[config.mk]
export PLATFORM = asap7
export DESIGN_NAME = if_fetch
export DESIGN_NICKNAME = d
export VERILOG_FILES = /design/src/rtl/if_fetch.sv
export SDC_FILE = /design/constraint.sdc
export NUM_CORES = 1
export LEC_CHECK = 0
export BUFFER_PORTS_ARGS = -buffer_cell BUFx2_ASAP7_75t_R
export CAP_MARGIN = 5
export CORE_ASPECT_RATIO = 1.2
export CORE_UTILIZATION = 49
export CORNER = TC
export CTS_BUF_LIST = BUFx16f_ASAP7_75t_R
export DETAILED_ROUTE_END_ITERATION = 10
export GPL_ROUTABILITY_DRIVEN = 0
export PLACE_DENSITY = 0.86
export SLEW_MARGIN = 20
export SYNTH_ARGS = -nofsm -noshare
export SYNTH_HDL_FRONTEND = slang
export SYNTH_SLANG_ARGS = --single-unit
[constraint.sdc]
# times in ps, capacitances in fF
create_clock -name clk -period 394 [get_ports clk]
set_clock_uncertainty 15 [all_clocks]
set_input_delay 19.7 -clock clk [delete_from_list [all_inputs] [get_ports clk]]
set_output_delay 19.7 -clock clk [all_outputs]
set_load 5 [all_outputs]
[src/rtl/if_fetch.sv]
// if_fetch: instruction fetch unit that assembles a 32-bit little-endian
// instruction from four byte reads on a byte-wide memory port.
// Optional feature: define ICACHE_EN to add a direct-mapped one-word-line
// instruction cache (2^ICACHE_INDEX_W lines) in front of the byte fetcher.
module if_fetch #(
    parameter int ICACHE_INDEX_W = 5
) (
    input  logic        clk,
    input  logic        rst,
    input  logic [31:0] pc_i,
    input  logic        flush_i,
    input  logic        stall_i,
    output logic        mem_req_o,
    output logic [31:0] mem_addr_o,
    input  logic        mem_gnt_i,
    input  logic [7:0]  mem_rdata_i,
    output logic [31:0] inst_o,
    output logic [31:0] inst_pc_o,
    output logic        inst_valid_o,
    output logic        stallreq_o
);

    typedef enum logic [1:0] {
        IDLE  = 2'd0,
        FETCH = 2'd1,
        DONE  = 2'd2
    } state_t;

    state_t      r_state;
    logic [31:0] r_fetch_pc;
    logic [1:0]  r_byte_cnt;
    logic [23:0] r_word;       // bytes 0..2; byte 3 goes straight to inst_o
    logic [31:0] r_inst;
    logic [31:0] r_inst_pc;
    logic        r_inst_valid;

    logic [31:0] w_addr;
    logic        w_last;       // unflushed final grant: FETCH -> DONE
    logic        w_hit;
    logic [31:0] w_hit_word;

    assign w_addr = r_fetch_pc + {30'd0, r_byte_cnt};
    assign w_last = (r_state == FETCH) && mem_gnt_i && (r_byte_cnt == 2'd3) && !flush_i;

`ifdef ICACHE_EN
    localparam int LINES = 1 << ICACHE_INDEX_W;
    localparam int TAG_W = 30 - ICACHE_INDEX_W;

    logic [31:0]             r_c_data [LINES];
    logic [TAG_W-1:0]        r_c_tag  [LINES];
    logic [LINES-1:0]        r_c_valid;

    logic [ICACHE_INDEX_W-1:0] w_idx;
    logic [TAG_W-1:0]          w_tag;
    logic [ICACHE_INDEX_W-1:0] w_fill_idx;
    logic                      w_fill;

    assign w_idx      = pc_i[ICACHE_INDEX_W+1:2];
    assign w_tag      = pc_i[31:ICACHE_INDEX_W+2];
    assign w_fill_idx = r_fetch_pc[ICACHE_INDEX_W+1:2];
    // Unaligned fetches never touch the cache, neither lookup nor fill.
    assign w_fill     = w_last && (r_fetch_pc[1:0] == 2'b00) && !rst;
    assign w_hit      = (pc_i[1:0] == 2'b00) && r_c_valid[w_idx] && (r_c_tag[w_idx] == w_tag);
    assign w_hit_word = r_c_data[w_idx];

    // Line valid bits: cleared by reset, set on fill.
    always_ff @(posedge clk) begin
        if (rst)
            r_c_valid <= '0;
        else if (w_fill)
            r_c_valid[w_fill_idx] <= 1'b1;
    end

    // Line data and tag storage; no reset needed, guarded by the valid bits.
    always_ff @(posedge clk) begin
        if (w_fill) begin
            r_c_data[w_fill_idx] <= {mem_rdata_i, r_word};
            r_c_tag[w_fill_idx]  <= r_fetch_pc[31:ICACHE_INDEX_W+2];
        end
    end
`else
    assign w_hit      = 1'b0;
    assign w_hit_word = 32'd0;
`endif

    // Fetch FSM: capture pc, collect four bytes, present the word.
    always_ff @(posedge clk) begin
        if (rst) begin
            r_state      <= IDLE;
            r_fetch_pc   <= 32'd0;
            r_byte_cnt   <= 2'd0;
            r_word       <= 24'd0;
            r_inst       <= 32'd0;
            r_inst_pc    <= 32'd0;
            r_inst_valid <= 1'b0;
        end else if (flush_i) begin
            // A grant arriving with the flush is swallowed; partial word dropped.
            r_state      <= IDLE;
            r_byte_cnt   <= 2'd0;
            r_inst_valid <= 1'b0;
        end else begin
            case (r_state)
                IDLE: begin
                    if (w_hit) begin
                        r_inst       <= w_hit_word;
                        r_inst_pc    <= pc_i;
                        r_inst_valid <= 1'b1;
                        r_state      <= DONE;
                    end else begin
                        r_fetch_pc   <= pc_i;
                        r_byte_cnt   <= 2'd0;
                        r_state      <= FETCH;
                    end
                end
                FETCH: begin
                    if (mem_gnt_i) begin
                        r_byte_cnt <= r_byte_cnt + 2'd1;
                        case (r_byte_cnt)
                            2'd0: r_word[7:0]   <= mem_rdata_i;
                            2'd1: r_word[15:8]  <= mem_rdata_i;
                            2'd2: r_word[23:16] <= mem_rdata_i;
                            default: begin
                                r_inst       <= {mem_rdata_i, r_word};
                                r_inst_pc    <= r_fetch_pc;
                                r_inst_valid <= 1'b1;
                                r_state      <= DONE;
                            end
                        endcase
                    end
                end
                DONE: begin
                    if (!stall_i) begin
                        r_inst_valid <= 1'b0;
                        r_state      <= IDLE;
                    end
                end
                default: begin
                    r_inst_valid <= 1'b0;
                    r_state      <= IDLE;
                end
            endcase
        end
    end

    // Reset kills the request immediately, even mid-FETCH.
    assign mem_req_o    = (r_state == FETCH) && !rst;
    assign mem_addr_o   = w_addr;
    assign inst_o       = r_inst;
    assign inst_pc_o    = r_inst_pc;
    assign inst_valid_o = r_inst_valid;
    // inst_valid is set exactly while in DONE, so it doubles as "not stalling".
    assign stallreq_o   = !r_inst_valid;

endmodule

==> results of run 1 <==
==> cell type report <==
class,instances,area [µm²],share of cell area (%)
Multi-Input combinational cell,336,35.4,33.5
Timing Repair Buffer,256,21.1,19.9
Sequential cell,125,36.5,34.4
Tap cell,102,2.97,2.81
Inverter,74,3.27,3.08
Clock inverter,14,0.933,0.881
Clock buffer,18,5.77,5.45
==> metrics by stage <==
step / TNS (ps) / setup WS (ps)
after floorplan: -31.6 / -7.92
after global placement: 0 / 16.1
after detailed placement: 0 / 10.8
after CTS: -472 / -40.6
after global routing: -718 / -52.8
final: -402 / -36.8
==> power breakdown <==
group,switching (mW),total (mW),internal (mW)
logic,0.0469,0.101,0.0537
registers,0.0120,0.402,0.390
clock network,0.180,0.502,0.322
total,0.239,1.00,0.765
==> worst max-delay path by stage <==
| stage | to | depth (start not counted) |
|---|---|---|
| final | mem_addr_o[24] | 8 |
| after global routing | mem_addr_o[24] | 8 |
| after CTS | mem_addr_o[24] | 8 |
| after detailed placement | mem_addr_o[24] | 8 |
| after global placement | mem_addr_o[22] | 8 |
| after floorplan | mem_addr_o[22] | 8 |
==> worst max-delay path: stages, from the launching register on <==
cell and delay (ps):
DFFHQNx1 60, NOR2x2 15, FAx1 22, OR4x1 43, OR4x1 49, OR3x2 51, OR3x1 38, XOR2x2 37
BUFx6f 19
==> flip-flops by register name (all words and copies together) (netlist names) <==
signal        flops
r_fetch_pc       32
r_state           2
r_word           24
inst_o           32
r_byte_cnt        2
inst_pc_o        32
inst_valid_o      1
==> placed cells by master (no fill, tap or decap), types with 18 or more instances in the layout <==
cell type    n
BUFx2      198
DFFHQNx1   125
OA211x2    120
NAND2x1    113
INVx1       73
BUFx3       31
BUFx6f      27
XOR2x2      20
OR3x1       18
BUFx16f     18
==> routing by layer <==
metal	GRT usage, %	up-vias	wire length [µm]
M7	0	-	0
M6	0	0	0
M5	4.20	0	93
M4	3.52	106	172
M3	21.2	415	902
M2	20.3	3209	604
M1	-	2400	-
==> cells by family after synthesis <==
logic type	Yosys count
AOI/OAI and AO/OA	137
xor gates and xnor gates	21
adders and majority gates	1
buffers and inverters	122
DFF	125
and+or+nand+nor	177
==> repair_timing <==
item / in CTS / in global routing
setup buffers: 7 / 4
setup endpoints to repair: 20 / 24
hold buffers: 81 / 0
pin swaps: 32 / 14
gates resized for setup: 63 / 14
hold endpoints to repair: 61 / 0
==> metrics.txt, run 1 <==
run status complete, but fails checks; failing checks negative setup slack; DIE HEIGHT 15.9 µm; r2r endpoint inst_pc_o[28]; share of layout cells above drive strength 1 55.8%; Critical Path Sink Type primary output; crit path time final 431 ps; largest family of logic cells by synthesized area compound AO/OA/AOI/OAI gates; Max Clk Rate 2.32 GHz; Post-Syn Area 78.5 µm²; CP Launch Type flip-flop; die span in x 13.6 µm; most common cell in the synthesized netlist DFFHQNx1; fillers 643; largest net degree at the start of global routing 75; post-synth top area cell DFFHQNx1; simple-gate share of the synthesized area 20.1%; CORE AREA 158 µm²; crit path launch r_byte_cnt[0]; P_leak 111 nW; hold path depth 3; syn_nets 629; H-tree depth 4; post-route total power 1.00 mW; RSZ-0062 raised after global routing yes; worst reg2reg path depth 5; # port buffers 143; Compound-Gate Fraction of Synth Area 20.3%; max_cap viols 0; register area share after synthesis 46.5%; top cells by count, synth DFFHQNx1 (125), OA211x2 (120), NAND2x1 (113), INVx1 (74), BUFx2 (46); Final Instance Count excl. Fillers 925; Data arrival, critical path 396 ps; total number of vias 6130; GRT Total Usage 10.1%; full die area 215 µm²; antenna cells 0; syn_area_per_cell 0.135 µm²; Slew Viols, Final 0; post-synthesis xor/xnor area fraction 4.29%; Least-Margin Pin Slew 184 ps; hold_sp mem_rdata_i[6]; Clk Latency, worst-skew pair 58 ps; critical path required time 359 ps; final hold vios 0; row count 51; Synth Instances 583; crit path kind reg2out; hold_ws 3.01 ps; Hold WC Path Type in2reg; Layout Area Growth over Synthesis 35.0%; DP Area 90.6 µm²; Post-synth top flop DFFHQNx1; clock root cell BUFx16f; Starting Density 49.5%; grt ovf 0; fin area 106 µm²; Worst IR Drop VDD 3540 µV; hpwl dp 1110 µm; global-route wire length before repair 2780 µm; Pwr Density 9480 nW/µm²; drt pass-1 iters 4; adder and majority cell fraction of the synthesized area 0.260%; R2R Path Start r_state[1]; WL/cell 1.92 µm; r2r setup slk 27 ps; WHS Endpoint r_word[14]; Initial DRC Count 129; largest cells by area after synthesis DFFHQNx1 (46%), OA211x2 (18%), NAND2x1 (13%), BUFx2 (4.3%), INVx1 (4.1%); vias in the first global route 5985; via density per instance 6.63; synth warn 1; clk sinks 125; Final #Nets 856; CTS Buf Count 17; Clock Tree Buf Depth 2; worst setup margin -36.8 ps; Placed Cells 803; final core utilization 66.9%; Synth cell types 22; remaining antenna violation count 0; wirelength, routed 1770 µm; Rel. slew slack 42.5%; period utilization 109%; Synth Register Bits 125; Synth top area share 46.5%; io pins 144; CTS tree done; FFs w/ async S/R, synth 0%; final setup fails 19; Reg clk slew, reported paths 11 ps; # DRC 0; worst-path fanout max 8
Note: power is estimated with default switching activity, not from simulation.
==> run 2, diff against run 1 <==
ABC_AREA = 1   (was default)
CORE_UTILIZATION = 50   (was 49)
GPL_TIMING_DRIVEN = 1   (was default)
MAX_ROUTING_LAYER = M5   (was default)
PLACE_DENSITY = 0.87   (was 0.86)
==> run 2 against run 1 <==
Sequential share of layout area down 1.5 points. Die area up 9.6%. Largest cell class is now multi-input combinational cells. Setup slack better by 31 ps. The flow still finishes with violations (negative setup slack). Sequential cell count unchanged. Sequential power about the same. Register-to-register slack better by 49 ps. Clock-buffer cell count up 2. Largest power group unchanged. Utilization down 3.1 points. Area after synthesis up 13%. First-iteration DRC count up 33%. Critical path depth up 2.
==> metrics.txt, run 2 <==
# DRC 0; Worst IR Drop VDD 3740 µV; M4 Use GR 4.47%; full die area 236 µm²; vias in the first global route 6086; max_cap viols 0; CTS Buf Count 17; highest-count cells in the layout ignoring fill and taps BUFx2 (155), INVx1 (137), DFFHQNx1 (125), AOI21x1 (99), OA21x2 (92); crit path time final 400 ps; Slew Viols, Final 0; remaining antenna violation count 0; wirelength, routed 1880 µm; FFs w/ async S/R, synth 0%; hold_sp stall_i; pre-CTS setup slack 32.2 ps; via density per instance 6.38; largest net degree at the start of global routing 45; Critical Path Sink Type primary output; Least-Margin Pin Slew 221 ps; die span in x 14.2 µm; Hold WC Path Type in2reg; worst reg2reg path depth 6; Synth Register Bits 125; Pwr Density 9550 nW/µm²; CORE AREA 174 µm²; Reg clk slew, reported paths 11 ps; drt pass-1 iters 4; synth warn 1; CTS tree done; r2r endpoint inst_pc_o[8]; family with the most delay on the worst path simple AND/OR/NAND/NOR gates; clock root cell BUFx16f; r2r setup slk 76 ps; total number of vias 6224; # port buffers 143; Starting Density 51.2%; cells along the critical path NOR2x1 -> FAx1 -> NOR2x2 -> NAND2x2 -> NOR2x2 -> NAND3x2 -> NOR2x2 -> AND2x2 -> NOR2x1 -> BUFx3; Clock Tree Buf Depth 2; Crit path largest cell delay 55 ps; Synth top area share 41.0%; M2 Use GR 19.8%; post-synth top area cell DFFHQNx1; register area share after synthesis 41.0%; most common cell in the synthesized netlist INVx1; hpwl dp 1300 µm; hold_ws 2.31 ps; Post-Syn Area 89.0 µm²; Post-synth top flop DFFHQNx1; fin area 111 µm²; commonest non-fill, non-tap cell in the layout BUFx2; row count 53; final core utilization 63.8%; Layout Area Growth over Synthesis 24.6%; syn_area_per_cell 0.131 µm²; final setup fails 6; Synth cell types 26; worst setup margin -5.85 ps; Synth Instances 680; CP Launch Type flip-flop; syn_nets 726; H-tree depth 4; top cells by count, synth INVx1 (139), DFFHQNx1 (125), AOI21x1 (99), OA21x2 (92); DP Area 98.8 µm²; GRT busiest layer M3; largest cells by area after synthesis DFFHQNx1 (41%), AOI21x1 (13%), OA21x2 (11%), INVx1 (6.8%), OA211x2 (4.5%); critical path required time 359 ps; DIE HEIGHT 16.6 µm; Data arrival, critical path 365 ps; crit path kind reg2out; run status complete, but fails checks; Max Clk Rate 2.50 GHz; GRT M3 Usage 21.0%; WL/cell 1.92 µm; Initial DRC Count 172; R2R Path Start r_state[0]; grt ovf 0; period utilization 101%; GRT Total Usage 12.9%; clk sinks 125; CP max stage cell DFFHQNx1; io pins 144; global-route wire length before repair 2960 µm; WHS Endpoint r_state[1]; Clk Latency, worst-skew pair 59 ps; most used cell, CP NOR2x2; Final #Nets 903; RSZ-0062 raised after global routing yes; Rel. slew slack 31.0%; share of layout cells above drive strength 1 47.2%; final hold vios 0; P_leak 110 nW; antenna cells 0; hold path depth 5; failing checks negative setup slack; WP buf/inv 1; worst-path fanout max 6
## run 2: changes by cell type after synthesis, sizes merged, moves of 15 or more
| cell | change |
|---|---|
| NAND2 | -99 |
| AOI21 | +97 |
| OA21 | +86 |
| OA211 | -86 |
| INV | +66 |
| NOR2 | +37 |
| OR3 | +15 |
## run 2: worst min-delay path: stages
cell    delay [ps]
BUFx2           15
INVx1            7
OR3x1           14
INVx1            8
OA21x2          23
## run 2: cell type report
class / instances / area, µm²
clock buffers: 20 / 6.42
clock inverters: 12 / 0.962
fillers: 768 / 63.0
inverters: 140 / 6.18
multi-input cells: 374 / 41.6
flip-flops and latches: 125 / 36.5
well taps: 106 / 3.09
repair buffers: 199 / 16.2
## run 2: worst max-delay path by stage
stage	startpoint	endpoint	slack (ps)	cells after the start
after detailed placement	r_byte_cnt[1]	mem_addr_o[27]	32	10
after global routing	r_fetch_pc[0]	mem_addr_o[24]	-22	10
after CTS	r_fetch_pc[0]	mem_addr_o[26]	-9	9
after global placement	r_byte_cnt[1]	mem_addr_o[27]	38	10
after floorplan	r_byte_cnt[1]	mem_addr_o[24]	42	9
final	r_fetch_pc[0]	mem_addr_o[24]	-6	10
## run 2: per-layer routing
layer	part of all wire (%)	wire, µm	vias up
M4	11	205	79
M5	3.2	60	0
M7	0	0	-
M6	0	0	0
M2	33	625	3232
M1	-	-	2535
M3	52	984	378
## run 2: power by group
part           internal [mW]  total [mW]  switching (mW)
clock network          0.358       0.548           0.190
registers              0.390       0.402          0.0119
logic                 0.0498       0.109          0.0592
total                  0.798        1.06           0.261
## run 2: repair_timing
action	in CTS	in global routing
hold buffers	33	0
hold endpoints to repair	36	0
resized for setup	30	17
pin swaps	15	13
setup buffers	9	2
setup endpoints to repair	17	22
## run 2: kinds of logic (layout without fill, tap and decap cells)
logic type	Yosys count	after routing	share of synthesized area (%)
AO/OA/AOI/OAI	228	228	28.3
XOR/XNOR	21	21	3.78
adder cells (fa/ha/maj)	1	1	0.229
buffers and inverters	181	371	12.5
AND/OR/NAND/NOR	124	124	14.2
flip-flops	125	125	41.0
## run 2: metrics by stage
| step | setup TNS [ps] | power [mW] | instances |
|---|---|---|---|
| 2_1_floorplan | 0 | 0.486 | 680 |
| 3_3_place_gp | 0 | 0.507 | 900 |
| 3_5_place_dp | 0 | 0.508 | 900 |
| 4_1_cts | -61.1 | 1.06 | 974 |
| 5_1_grt | -175 | 1.08 | 976 |
| 6_report | -17.7 | 1.06 | 976 |
==> run 3, diff against run 2 <==
CTS_BUF_LIST = default   (was BUFx16f_ASAP7_75t_R)
==> run 3 against run 2 <==
The flow still finishes with violations (negative setup slack). Final cell count up 8.8%. Non-clock buffer count up 86. Register-to-register slack about the same. Sequential cell count unchanged. Routed wire length up 13%. Setup slack worse by 27 ps. Combinational power up 17%. Critical path depth down 1. Die area unchanged. Worst hold slack better by 0.42 ps. Global-route usage up 1.3 points. Fmax down 6.3%. Largest power group unchanged.
==> metrics.txt, run 3 (synthesis results as in run 2) <==
row count 53; vias in the first global route 6599; crit path time final 427 ps; # port buffers 143; WL/cell 1.99 µm; clk sinks 125; Worst IR Drop VDD 3180 µV; final hold vios 0; CORE AREA 174 µm²; Layout Area Growth over Synthesis 31.4%; P_leak 116 nW; RSZ-0062 raised after global routing yes; Rel. slew slack 29.4%; top sig layer M5; Clock Tree Buf Depth 2; Reg area 36.5 µm²; crit path kind reg2out; clock root cell BUFx4; full die area 236 µm²; CTS Buf Count 17; failing checks negative setup slack; Critical Path Sink Type primary output; highest-count cells in the layout ignoring fill and taps BUFx2 (232), INVx1 (137), DFFHQNx1 (125), AOI21x1 (99), OA21x2 (92); M2 wire length 667 µm; Reg clk slew, reported paths 16 ps; CP Launch Type flip-flop; Clk Latency, worst-skew pair 84 ps; DIE HEIGHT 16.6 µm; GRT Total Usage 14.1%; CTS tree done; max_cap viols 0; family with the most delay on the worst path simple AND/OR/NAND/NOR gates; critical path required time 359 ps; hpwl dp 1300 µm; grt ovf 0; WP buf/inv 2; share of layout cells above drive strength 1 52.3%; # DRC 0; total number of vias 6862; die span in x 14.2 µm; post-route total power 999 µW; Least-Margin Pin Slew 226 ps; Crit path largest cell delay 56 ps; Final Instance Count excl. Fillers 1062; via density per instance 6.46; remaining antenna violation count 0; worst setup margin -32.5 ps; area used by multi-input combinational logic 41.9 µm²; fillers 702; worst-path fanout max 4; Placed Cells 900; largest net degree at the start of global routing 45; io pins 144; Slew Viols, Final 0; period utilization 108%; routed wl M4 235 µm; cells along the critical path NOR2x1 -> FAx1 -> NOR2x2 -> NAND3x2 -> BUFx6f -> OR3x1 -> NOR2x1 -> XOR2x2 -> BUFx6f; H-tree depth 4; commonest non-fill, non-tap cell in the layout BUFx2; antenna cells 0; drt pass-1 iters 4; Data arrival, critical path 392 ps; Max Clk Rate 2.34 GHz; Initial DRC Count 190; Hold WC Path Type in2reg; Starting Density 51.2%; global-route wire length before repair 3240 µm; wirelength, routed 2110 µm; M3 WL 1130 µm; Pwr Density 8540 nW/µm²; final setup fails 25; run status complete, but fails checks; Final #Nets 989; CP max stage cell DFFHQNx1
-- run 3: final timing paths --
| kind | startpoint | to | slack [ps] | cells past startpoint |
|---|---|---|---|---|
| max reg2reg | r_state[0] | inst_pc_o[12] | 75 | 6 |
| min reg2reg | r_word[0] | inst_o[0] | 50 | 2 |
| min | pc_i[18] | r_fetch_pc[18] | 3 | 5 |
| max | r_fetch_pc[0] | mem_addr_o[16] | -33 | 9 |
-- run 3: power by group --
part	switching, mW	internal (mW)
clock	0.169	0.304
combinational	0.0647	0.0625
sequential	0.0120	0.387
total	0.245	0.754
-- run 3: final cells by class --
type	count	share of cell area (%)
multi-input combinational	374	35.8
sequential	125	31.2
timing repair buffer	285	19.8
inverter	140	5.29
clock buffer	25	4.72
tap	106	2.64
clock inverter	7	0.573
-- run 3: timing repair --
action | in CTS | in global routing
hold buffers | 106 | 9
gates cloned | 0 | 0
pin swaps | 20 | 12
endpoints found under the setup margin | 25 | 26
hold endpoints to repair | 88 | 9
setup buffers | 11 | 7
resized for setup | 67 | 7
-- run 3: worst min-delay path: cells and delay by family --
| kind | cells | cell delay (ps) |
|---|---|---|
| AOI/OAI and AO/OA | 1 | 22 |
| buffers and inverters | 3 | 45 |
| and+or+nand+nor | 1 | 14 |
-- run 3: stage by stage --
step	TNS, ps	util [%]	area (µm²)	setup slack [ps]	hold WS, ps
global route	-840	67.3	117	-45.6	0.271
finish	-496	67.3	117	-32.5	2.73
floorplan	0	-	89.0	42.4	25.0
detailed placement	0	56.8	98.8	32.2	51.1
global placement	0	56.8	98.8	37.9	50.8
CTS	-453	66.5	116	-31.3	0.00474
-- run 3: metal layers --
layer  up-vias  GRT usage [%]
M1        2706              -
M2        3614           20.5
M3         439           23.9
M4         103           5.12
M5           0           3.07
M6           0              -
M7           -              -
